===== config.mk =====
export PLATFORM = ihp-sg13g2
export DESIGN_NAME = mem_access_unit
export DESIGN_NICKNAME = d
export VERILOG_FILES = /design/src/rtl/mem_access_unit.sv
export SDC_FILE = /design/constraint.sdc
export NUM_CORES = 1
export LEC_CHECK = 0
export ABC_AREA = 1
export BUFFER_PORTS_ARGS = -buffer_cell sg13g2_buf_2
export CAP_MARGIN = 15
export CELL_PAD_IN_SITES_DETAIL_PLACEMENT = 0
export CELL_PAD_IN_SITES_GLOBAL_PLACEMENT = 1
export CORE_MARGIN = 30
export CORE_UTILIZATION = 42
export DETAILED_ROUTE_END_ITERATION = 8
export PLACE_DENSITY = 0.84
export SLEW_MARGIN = 20
export SYNTH_ARGS = -nofsm -noshare
export SYNTH_HDL_FRONTEND = slang
export SYNTH_SLANG_ARGS = --single-unit

===== constraint.sdc =====
create_clock -name clk -period 1.3 [get_ports clk]
set_input_delay 0.26 -clock clk [delete_from_list [all_inputs] [get_ports clk]]
set_output_delay 0.26 -clock clk [all_outputs]
set_load 0.1 [all_outputs]

===== src/rtl/mem_access_unit.sv =====
// Load/store unit in front of a word-wide big-endian data memory.
// One request in flight; sub-word stores use a read-modify-write.
module mem_access_unit #(
  parameter int unsigned DEPTH_BYTES = 1024
) (
  input  logic        clk,
  input  logic        reset,
  input  logic        req_valid,
  output logic        req_ready,
  input  logic        req_we,
  input  logic [2:0]  req_op,
  input  logic [31:0] req_addr,
  input  logic [31:0] req_wdata,
  output logic        resp_valid,
  input  logic        resp_ready,
  output logic [31:0] resp_rdata,
  output logic        resp_err,
  output logic [31:0] mem_addr,
  output logic        mem_read,
  output logic        mem_write,
  output logic [31:0] mem_wdata,
  input  logic [31:0] mem_rdata
);

  typedef enum logic [2:0] {
    IDLE,
    LOAD,
    RMW_RD,
    RMW_WR,
    STORE_W,
    RESP
  } state_t;

  localparam logic [31:0] LAST_WORD = 32'(DEPTH_BYTES - 4);

  state_t      state;
  state_t      state_nxt;

  logic [2:0]  op_q;
  logic [31:0] addr_q;
  logic [31:0] wdata_q;
  logic [31:0] word_q;
  logic [31:0] rdata_q;
  logic        err_q;

  logic [1:0]  sz;
  logic        bad_op;
  logic        misalign;
  logic        oor;
  logic        req_err;
  logic        accept;

  logic [31:0] waddr;
  logic [4:0]  bsh;
  logic [4:0]  hsh;
  logic [7:0]  byte_v;
  logic [15:0] half_v;
  logic        sgn;
  logic [31:0] load_val;
  logic [31:0] bmask;
  logic [31:0] hmask;
  logic [31:0] merged;

  // request classification, evaluated at acceptance
  always_comb begin
    sz       = req_op[1:0];
    accept   = req_valid && (state == IDLE);
    if (req_we)
      bad_op = (sz == 2'b11);
    else
      bad_op = (sz == 2'b11) || (req_op[2] && sz == 2'b10);
    misalign = ((sz == 2'b01) && req_addr[0]) ||
               ((sz == 2'b10) && (req_addr[1:0] != 2'b00));
    oor      = {req_addr[31:2], 2'b00} > LAST_WORD;
    req_err  = bad_op || misalign || oor;
  end

  // lane 0 sits in the top byte, so the shift is (3 - offset) * 8
  always_comb begin
    waddr  = {addr_q[31:2], 2'b00};
    bsh    = {~addr_q[1:0], 3'b000};
    hsh    = {~addr_q[1], 4'b0000};
    byte_v = 8'(mem_rdata >> bsh);
    half_v = 16'(mem_rdata >> hsh);
    load_val = mem_rdata;
    sgn      = 1'b0;
    case (op_q[1:0])
      2'b00: begin
        sgn      = byte_v[7] & ~op_q[2];
        load_val = {{24{sgn}}, byte_v};
      end
      2'b01: begin
        sgn      = half_v[15] & ~op_q[2];
        load_val = {{16{sgn}}, half_v};
      end
      default: load_val = mem_rdata;
    endcase
    bmask  = 32'h0000_00ff << bsh;
    hmask  = 32'h0000_ffff << hsh;
    if (op_q[1:0] == 2'b00)
      merged = (word_q & ~bmask) |
               ({24'b0, wdata_q[7:0]} << bsh);
    else
      merged = (word_q & ~hmask) |
               ({16'b0, wdata_q[15:0]} << hsh);
  end

  always_ff @(posedge clk) begin
    if (reset) begin
      state   <= IDLE;
      op_q    <= '0;
      addr_q  <= '0;
      wdata_q <= '0;
      word_q  <= '0;
      rdata_q <= '0;
      err_q   <= 1'b0;
    end else begin
      state <= state_nxt;
      if (accept) begin
        op_q    <= req_op;
        addr_q  <= req_addr;
        wdata_q <= req_wdata;
        err_q   <= req_err;
        rdata_q <= '0;
      end
      if (state == LOAD)
        rdata_q <= load_val;
      if (state == RMW_RD)
        word_q <= mem_rdata;
    end
  end

  always_comb begin
    state_nxt = state;
    case (state)
      IDLE: begin
        if (req_valid) begin
          if (req_err)
            state_nxt = RESP;
          else if (!req_we)
            state_nxt = LOAD;
          else if (sz == 2'b10)
            state_nxt = STORE_W;
          else
            state_nxt = RMW_RD;
        end
      end
      LOAD:    state_nxt = RESP;
      RMW_RD:  state_nxt = RMW_WR;
      RMW_WR:  state_nxt = RESP;
      STORE_W: state_nxt = RESP;
      RESP:    if (resp_ready) state_nxt = IDLE;
      default: state_nxt = IDLE;
    endcase
  end

  // enables drop during reset so an in-flight write never lands
  always_comb begin
    req_ready  = (state == IDLE);
    resp_valid = (state == RESP);
    resp_rdata = resp_valid ? rdata_q : '0;
    resp_err   = resp_valid && err_q;
    mem_read   = 1'b0;
    mem_write  = 1'b0;
    mem_addr   = '0;
    mem_wdata  = '0;
    case (state)
      LOAD, RMW_RD: begin
        mem_read = !reset;
        mem_addr = waddr;
      end
      RMW_WR: begin
        mem_write = !reset;
        mem_addr  = waddr;
        mem_wdata = merged;
      end
      STORE_W: begin
        mem_write = !reset;
        mem_addr  = waddr;
        mem_wdata = wdata_q;
      end
      default: ;
    endcase
  end

endmodule


==> results of run 1 <==
==> kinds of logic (layout without fill, tap and decap cells) <==
kind of cell	after synthesis	count (layout)	synth area share [%]
AOI/OAI and AO/OA	340	340	23.2
buffers and inverters	189	607	10.8
and+or+nand+nor	288	288	17.7
DFF	135	135	48.2
other	2	137	0.106
==> cell usage after synthesis (all sizes together) <==
master | n | share of area (%)
a21o | 3 | 0.28
a21oi | 156 | 10
nor3 | 9 | 0.81
tiehi | 1 | 0.053
tielo | 1 | 0.053
inv | 120 | 5.1
dfrbpq | 135 | 48
nor2b | 55 | 3.8
a22oi | 26 | 2.1
nand2b | 1 | 0.066
a221oi | 4 | 0.42
nand2 | 148 | 8.3
o21ai | 151 | 10
nand3 | 36 | 2.4
nor2 | 38 | 2.2
nand3b | 1 | 0.093
buf | 69 | 5.7
==> stage by stage <==
step           utilization (%)  instances  setup TNS, ns  instance area, µm²
2_1_floorplan                -       1089         -23.32               15100
3_3_place_gp              66.1       1385          -3.33               21200
3_5_place_dp              66.1       1385          -4.41               21200
4_1_cts                   73.8       1484         -39.35               23600
5_1_grt                   79.6       1507         -56.48               25500
6_report                  79.6       1507         -43.07               25500
==> critical path: stages, from the launching register on <==
cell	delay (ns)
dfrbpq_2	0.18
nor2_2	0.15
nor2_2	0.08
buf_8	0.09
nor2b_2	0.13
inv_4	0.06
o21ai_1	0.13
nand2_1	0.08
o21ai_1	0.10
buf_16	0.15
==> final timing paths <==
check / end / slack [ns] / depth (start not counted)
setup / recovery: mem_wdata[30] / -0.49 / 9
hold / removal: wdata_q[1]$_SDFFE_PP0P_ / 0.06 / 3
setup reg to reg: state[2]$_SDFFE_PP0P_ / -0.34 / 19
hold reg to reg: rdata_q[16]$_SDFFE_PP0P_ / 0.29 / 2
==> cell type report <==
class	count	share of cell area, %
Clock buffer	50	5.94
Clock inverter	7	0.150
Inverter	120	2.96
Multi-Input combinational cell	628	24.4
Sequential cell	135	26.0
Tie cell	137	3.91
Timing Repair Buffer	430	36.6
==> registers in the layout (all words and copies together) (netlist names) <==
register,count
wdata_q,32
addr_q,32
state,3
word_q,32
err_q,1
rdata_q,32
op_q,3
==> layer usage <==
layer	global-route usage [%]	vias up	part of all wire, %
Metal1	-	4246	-
Metal3	14.4	330	40
Metal5	0	-	0.0066
Metal4	0.307	2	5.3
Metal2	24.0	3978	54
==> report_power, final <==
group	total [W]	switching [W]	internal, W
clock network	0.00526	0.00159	0.00367
registers	0.00766	0.000436	0.00723
logic	0.0123	0.00591	0.00641
total	0.0252	0.00793	0.0173
==> repair_timing <==
item / CTS / global route
endpoints found under the setup margin: 113 / 204
hold endpoints to repair: 0 / 0
gates resized for setup: 72 / 186
setup buffers: 43 / 34
pin swaps: 27 / 74
==> Implementation_results.wiki, run 1 <==
{| class="wikitable"
! Metric !! Value
|-
| CP Data Arrival Time || 1.53 ns
|-
| Via count of the first global-routing pass || 8321
|-
| IR Drop Worst-Case VDD || 19400 µV
|-
| Final count of negative-setup-slack endpoints || between 150 and 200
|-
| Standard-cell row count || 47
|-
| Pins over their fanout limit || 1
|-
| TritonCTS sink count || 135
|-
| Metal4 Routed Length || between 2000 and 2500 µm
|-
| Number of antenna violations at the first check in global routing || 0
|-
| Global routing usage summed across all routing layers || 9.42%
|-
| Achievable clock frequency || 560 MHz
|-
| DP HPWL || roughly 34000 µm
|-
| NumNets Final || 1605
|-
| Crit path capture type || output pin
|-
| Area of the multi-input gates || 6200 µm²
|-
| Slew at the pin closest to its max-slew limit || 0.274 ns
|-
| Largest fanout of any net on the critical path || 5
|-
| First-pass GRT wire length || 61300 µm
|-
| Maximum buffer depth of the clock tree || 3
|-
| Final worst path period share || 137%
|-
| Post-route DRC violation count || 0
|-
| Status || complete, but fails checks
|-
| Layout cell share with drive strength beyond 1 || 38.3%
|-
| Area enclosed by the die boundary || 57900 µm²
|-
| Initial drt markers || roughly 540
|-
| Initial DRT Pass Iterations || 4
|-
| Routed length on Metal3 || ~18000 µm
|-
| CTS tree || built
|-
| Power Dens Cells || 992 nW/µm²
|-
| Most common library cell in the layout ignoring fill and taps || buf_16
|-
| Buffers on Ports || 202
|-
| Unrepaired setup endpoints after global routing || yes
|-
| Max-slew headroom || 89.1%
|-
| Die span in x || around 240 µm
|-
| PnR Total Power || between 0.02 and 0.03 W
|-
| Reg clk slew, reported paths || 0.03 ns
|-
| Worst hold path startpoint || req_wdata[1]
|-
| Worst slack at placement || -0.104 ns
|-
| Number of synthesized register bits || 135
|-
| Critical Path Source || op_q[1]$_SDFFE_PP0P_
|-
| Synth-to-Final Area Change || 85.6%
|-
| Count of hold buffers inserted by post-cts repair || 0
|-
| Total of warnings raised by yosys || 1
|-
| Remaining number of nets flagged by the antenna check after routing || 0
|-
| Critical Path Start Type || register
|-
| Seq/Total Area, Yosys || around 48%
|-
| PnR worst setup slack || -0.486 ns
|-
| Total global routing overflow || 0
|-
| Post-Syn Area per Cell || 14.4 µm²
|-
| Number of slew-limit violations in the final report || 0
|-
| Shortest clock period the worst path allows after layout || 1.79 ns
|-
| Mapped Cells || 954
|-
| Failing checks || fanout limit, setup timing
|-
| Diodes inserted || 0
|-
| Clock tree skew after final layout || 0.00921 ns
|-
| Post-Route Hold Slack || roughly 0.060 ns
|-
| Count of inserted tapcells || 0
|-
| Insertion delay to the later sink of the worst-skew pair || between 0.3 and 0.4 ns
|-
| Floorplan core area || 32000 µm²
|-
| Critical R2R Launch || state[1]$_SDFFE_PP0P_
|-
| Post-detailed-routing wire length || 45200 µm
|-
| Leakage power figure || 766 nW
|-
| Data required, critical path || 1.04 ns
|-
| Number of buffers added by the clock tree synthesis step || 49
|-
| Routed length on Metal2 || 24600 µm
|-
| Clock root buffer master || buf_8
|-
| Effective utilization at floorplan || a little over two fifths
|-
| FF/Latch Area || 6620 µm²
|-
| Fill count || 1136
|-
| Top-Level Pins || 205
|-
| Wire per inst || between 20 and 30 µm
|-
| CTS H-tree depth || 5
|-
| Max Cap Viol || 0
|-
| Gpl congestion || between 0.5 and 0.6
|-
| Overall die height || 241 µm
|-
| Via-to-Cell Ratio || 5.68
|-
| Crit Path Class || reg -> out
|-
| Hold crit path type || in -> reg
|-
| Cell area after synthesis || 13700 µm²
|-
| Highest-count cells in the layout ignoring fill and taps || buf_16 (154), o21ai_1 (151), buf_2 (140)
|-
| Distinct cells, synth || 29
|-
| Vias after detailed routing || 8556
|-
| Endpoints failing hold || 0
|-
| Maximum number of pins on one net before global-route repair || 17
|}
No activity file was read; power rests on OpenSTA's default activity.
==> run 2: changes to the inputs <==
Settings changed: BUFFER_PORTS_ARGS -buffer_cell sg13g2_buf_2 to -buffer_cell sg13g2_buf_4.
==> Implementation_results.wiki, run 2 (synthesis results as in run 1) <==
{| class="wikitable"
! Metric !! Value
|-
| Most common library cell in the layout ignoring fill and taps || buf_8
|-
| CTS H-tree depth || 5
|-
| Shortest clock period the worst path allows after layout || between 1.5 and 2 ns
|-
| Failing checks || fanout limit, setup timing
|-
| Vias after detailed routing || 8126
|-
| Depth of the worst hold-timing path || 3
|-
| Wire per inst || approximately 28 µm
|-
| Area enclosed by the die boundary || 57900 µm²
|-
| Layout cell share with drive strength beyond 1 || between 30% and 40%
|-
| Worst r2r dst || rdata_q[6]$_SDFFE_PP0P_
|-
| Cell-by-cell trace of the critical path || nor2_2, buf_2, nor2_2, buf_4, nor2_2, inv_2, o21ai_1, o21ai_1, buf_8
|-
| Power Dens Cells || approximately 1000 nW/µm²
|-
| Non-filler instance count after layout || 1483
|-
| Largest fanout of any net on the critical path || 6
|-
| Unrepaired setup endpoints after global routing || yes
|-
| Floorplan core area || 32000 µm²
|-
| Slew at the pin closest to its max-slew limit || 0.235 ns
|-
| Number of buffers added by the clock tree synthesis step || 49
|-
| Initial DRT Pass Iterations || 4
|-
| Diodes inserted || 0
|-
| Standard-cell row count || 47
|-
| CP top delay family || buffers and inverters
|-
| Metal2 track demand over resource in global routing || 23.3%
|-
| Placed cell count || 1374
|-
| Buffers on Ports || 202
|-
| Overall die height || around 240 µm
|-
| Clock tree skew after final layout || 0.00715 ns
|-
| Via-to-Cell Ratio || 5.48
|-
| Slowest cell on crit path || dfrbpq_2
|-
| Number of slew-limit violations in the final report || 0
|-
| Top-Level Pins || a little over 200
|-
| Metal3 layer usage reported by global route || around 14%
|-
| CP Data Arrival Time || roughly 1.4 ns
|-
| Final count of negative-setup-slack endpoints || 152
|-
| Status || complete, but fails checks
|-
| Placement Cell Area || 18600 µm²
|-
| Fill count || 1393
|-
| Leakage power figure || just under 800 nW
|-
| Hold crit path type || in -> reg
|-
| Final core utilization || 74.2%
|-
| Critical Path Start Type || register
|-
| Data required, critical path || around 1.0 ns
|-
| Reg clk slew, reported paths || around 0.020 ns
|-
| Finished layout cell area || roughly 24000 µm²
|-
| Maximum number of pins on one net before global-route repair || 17
|-
| Global routing usage summed across all routing layers || 9.15%
|-
| Remaining number of nets flagged by the antenna check after routing || 0
|-
| NumNets Final || 1582
|-
| CTS tree || built
|-
| Reg2Reg Setup Slack || -0.13 ns
|-
| Top cell by count, worst path || nor2_2
|-
| Hold Path End || wdata_q[0]$_SDFFE_PP0P_
|-
| Critical path's largest stage delay || 0.18 ns
|-
| Worst-case reg-to-reg path depth || 14
|-
| Gr busiest metal || Metal2
|-
| Post-route DRC violation count || 0
|-
| Max-slew headroom || 90.6%
|-
| Via count of the first global-routing pass || 8074
|-
| Highest-count cells in the layout ignoring fill and taps || buf_8 (172), o21ai_1 (151), tiehi (135)
|-
| Die span in x || 241 µm
|-
| TritonCTS sink count || 135
|-
| Crit path capture type || output pin
|-
| Stages on worst setup path || 9
|-
| Final worst path period share || 130%
|-
| DP HPWL || approximately 33000 µm
|-
| Insertion delay to the later sink of the worst-skew pair || 0.37 ns
|-
| Total global routing overflow || 0
|-
| Gpl congestion || 0.562
|-
| Effective utilization at floorplan || 42.9%
|-
| Count of hold buffers inserted by post-cts repair || 0
|-
| PnR worst setup slack || -0.389 ns
|-
| Achievable clock frequency || 592 MHz
|-
| Critical R2R Launch || state[2]$_SDFFE_PP0P_
|-
| Metal4 routing resource usage after global routing || less than 1%
|-
| Maximum buffer depth of the clock tree || 3
|-
| Synth-to-Final Area Change || 73.0%
|-
| Initial drt markers || 479
|-
| Number of antenna violations at the first check in global routing || 0
|-
| Worst hold path startpoint || req_wdata[0]
|-
| Total buffers and inverters traversed by the critical path || 4
|-
| Clock root buffer master || buf_8
|-
| Count of inserted tapcells || 0
|-
| PnR Total Power || 0.0241 W
|-
| First-pass GRT wire length || 59200 µm
|-
| Post-detailed-routing wire length || around 42000 µm
|-
| Max Cap Viol || 0
|-
| Endpoints failing hold || 0
|-
| IR Drop Worst-Case VDD || around 18000 µV
|-
| Pins over their fanout limit || 1
|-
| Crit Path Class || reg -> out
|}
[run 2: cell count changes in the layout (fill, tap and decap cells not counted), moves of 2 or more]
cell,previous run,this run
nand2_1,96,78
nand2_2,52,70
buf_8,72,172
buf_1,106,90
buf_4,8,112
inv_4,6,4
buf_16,154,55
inv_2,7,11
buf_2,140,27
[run 2: cell type report]
type	instances	area, µm²	share of cell area, %
Timing Repair Buffer	407	7570	31.9
Inverter	120	720	3.04
Clock buffer	49	1500	6.34
Multi-Input combinational cell	628	6270	26.4
Tie cell	137	994	4.19
Clock inverter	7	38.1	0.161
Sequential cell	135	6630	27.9
[run 2: worst min-delay path, cell delays in order]
cell	delay [ns]
buf_4	0.06
inv_1	0.03
a21oi_1	0.05
[run 2: power by group]
| part | internal, W | switching, W | total, W |
|---|---|---|---|
| sequential | 0.00723 | 0.000429 | 0.00766 |
| clock | 0.00366 | 0.00155 | 0.00521 |
| combinational | 0.00554 | 0.00566 | 0.0112 |
[run 2: worst max path at each step]
| stage | slack [ns] | start | to |
|---|---|---|---|
| finish | -0.39 | op_q[0]$_SDFFE_PP0P_ | mem_wdata[15] |
| global route | -0.49 | op_q[0]$_SDFFE_PP0P_ | mem_wdata[13] |
| CTS | -0.39 | op_q[0]$_SDFFE_PP0P_ | mem_wdata[14] |
| detailed placement | -0.06 | op_q[1]$_SDFFE_PP0P_ | mem_wdata[21] |
| global placement | -0.03 | op_q[1]$_SDFFE_PP0P_ | mem_wdata[21] |
| floorplan | -0.42 | state[1]$_SDFFE_PP0P_ | mem_wdata[15] |
[run 2: what timing repair did]
action	CTS	global route
endpoints found under the hold margin	0	0
pin swaps	23	66
endpoints found under the setup margin	100	192
setup buffers	29	36
resized for setup	175	219
[run 2: routing by layer]
metal,part of all wire (%),wire length (µm)
Metal4,4.0,1690
Metal2,54,22900
Metal5,0,0
Metal3,42,17600
[run 2: per-stage QoR]
stage | hold WS [ns] | setup WS (ns) | TNS, ns
floorplan | 0.266 | -0.418 | -23.32
global placement | 0.284 | -0.0345 | -0.122
detailed placement | 0.288 | -0.0589 | -0.578
CTS | 0.0380 | -0.385 | -30.62
global route | 0.0354 | -0.489 | -49.37
finish | 0.0554 | -0.389 | -34.07
==> run 3: changes to the inputs <==
Settings changed: CORE_UTILIZATION 42 to 45, PLACE_DENSITY 0.84 to 0.9.
Clock period 1.3 ns to 2.1 ns, I/O delays scaled along.
==> Implementation_results.wiki, run 3 (synthesis results as in run 1) <==
{| class="wikitable"
! Metric !! Value
|-
| NumNets Final || 1484
|-
| Depth of the worst hold-timing path || 3
|-
| Finished layout cell area || between 15000 and 20000 µm²
|-
| Worst-case reg-to-reg path depth || 9
|-
| Die span in x || 235 µm
|-
| Leakage power figure || roughly 820 nW
|-
| Via count of the first global-routing pass || 7774
|-
| Diodes inserted || 0
|-
| Largest fanout of any net on the critical path || 8
|-
| Global routing usage summed across all routing layers || 9.04%
|-
| TritonCTS sink count || 135
|-
| Endpoints failing hold || 0
|-
| Slew at the pin closest to its max-slew limit || between 0.3 and 0.4 ns
|-
| Via-to-Cell Ratio || 5.54
|-
| Initial DRT Pass Iterations || 4
|-
| CTS H-tree depth || 5
|-
| Critical R2R Launch || state[0]$_SDFFE_PP0P_
|-
| Number of antenna violations at the first check in global routing || 0
|-
| Top-Level Pins || 205
|-
| Highest-count cells in the layout ignoring fill and taps || buf_4 (192), a21oi_1 (153), o21ai_1 (151)
|-
| Critical Path Start Type || register
|-
| First-pass GRT wire length || 55600 µm
|-
| Layout cell share with drive strength beyond 1 || 23.0%
|-
| Total global routing overflow || 0
|-
| Standard-cell row count || 46
|-
| Count of inserted tapcells || 0
|-
| Number of slew-limit violations in the final report || 0
|-
| Gpl congestion || 0.560
|-
| CP Data Arrival Time || 1.57 ns
|-
| Shortest clock period the worst path allows after layout || roughly 2.0 ns
|-
| DP HPWL || about 31000 µm
|-
| Data required, critical path || 1.68 ns
|-
| Buffers on Ports || 202
|-
| Insertion delay to the later sink of the worst-skew pair || 0.37 ns
|-
| Final total negative setup slack || 0 ns
|-
| Clock tree skew after final layout || 0.00647 ns
|-
| Post-detailed-routing wire length || 38000 µm
|-
| Overall die height || 235 µm
|-
| IR Drop Worst-Case VDD || 16100 µV
|-
| Max-slew headroom || 85.4%
|-
| Critical Path Source || state[2]$_SDFFE_PP0P_
|-
| Slowest cell on crit path || dfrbpq_1
|-
| Vias after detailed routing || 7670
|-
| Max Cap Viol || 0
|-
| Achievable clock frequency || 502 MHz
|-
| Initial drt markers || 378
|-
| Placement Cell Area || 17600 µm²
|-
| Status || complete, but fails checks
|-
| Maximum buffer depth of the clock tree || 3
|-
| Reg clk slew, reported paths || around 0.02 ns
|-
| Crit Path Class || reg -> out
|-
| Most common library cell in the layout ignoring fill and taps || buf_4
|-
| Number of buffers added by the clock tree synthesis step || 49
|-
| Effective utilization at floorplan || between 40% and 50%
|-
| Placed cell count || 1319
|-
| Synth-to-Final Area Change || 40.9%
|-
| Cell-by-cell trace of the critical path || inv_1, nor3_2, inv_2, buf_1, buf_2, o21ai_1, buf_4
|-
| Final worst path period share || 94.9%
|-
| Wire per inst || 27.4 µm
|-
| Pins over their fanout limit || 1
|-
| Non-filler instance count after layout || around 1400
|-
| Area enclosed by the die boundary || 55000 µm²
|-
| Post-route DRC violation count || 0
|-
| Reg2Reg Setup Slack || 0.48 ns
|-
| Final count of negative-setup-slack endpoints || 0
|-
| PnR Total Power || 0.0120 W
|-
| Hold crit path type || in -> reg
|-
| Floorplan core area || 30300 µm²
|-
| Worst hold path startpoint || req_wdata[1]
|-
| Clock root buffer master || buf_8
|-
| CTS tree || built
|-
| Remaining number of nets flagged by the antenna check after routing || 0
|-
| Count of hold buffers inserted by post-cts repair || 0
|-
| Critical path's largest stage delay || approximately 0.22 ns
|-
| Unrepaired setup endpoints after global routing || yes
|-
| Maximum number of pins on one net before global-route repair || 17
|-
| Crit path capture type || output pin
|-
| Failing checks || fanout limit
|-
| Power Dens Cells || between 600 and 700 nW/µm²
|}
[run 3: what timing repair did]
item,4_1_cts,5_1_grt
setup buffers,4,6
pin swaps,2,1
setup endpoints to repair,13,60
resized for setup,3,18
[run 3: cell type report]
| type | count | area (µm²) |
|---|---|---|
| multi-input cells | 628 | 5610 |
| clock buffers | 49 | 1500 |
| flip-flops and latches | 135 | 6610 |
| repair buffers | 309 | 3870 |
| clock inverters | 7 | 38.1 |
| inverters | 120 | 699 |
| fillers | 1612 | 11000 |
| tie cells | 137 | 994 |
[run 3: worst paths after layout]
kind,end
worst max-delay path,mem_wdata[9]
worst min-delay path,wdata_q[1]$_SDFFE_PP0P_
worst max register to register,rdata_q[22]$_SDFFE_PP0P_
worst min register to register,addr_q[2]$_SDFFE_PP0P_
[run 3: stage by stage]
stage	util [%]	hold slack (ns)	setup WS, ns
after floorplan	-	0.266	-0.0670
after global placement	57.9	0.279	0.322
after detailed placement	57.9	0.285	0.251
after CTS	63.3	0.204	0.0222
after global routing	63.8	0.189	-0.0274
final	63.8	0.217	0.108
[run 3: power breakdown]
group	switching (W)	internal [W]	total (W)
registers	0.000265	0.00447	0.00473
logic	0.00279	0.00129	0.00408
clock network	0.000958	0.00227	0.00322
total	0.00401	0.00802	0.0120
[run 3: critical path, delay by kind of cell, from the launching register on]
kind,cells,cell delay [ns]
flops,1,0.22
simple gates,1,0.13
compound gates,1,0.13
buf+inv,5,0.72
[run 3: routing by layer]
layer,global-route usage (%),wire length (µm)
Metal4,0.143,1630
Metal3,14.1,16500
Metal5,0,35
Metal2,22.9,19800
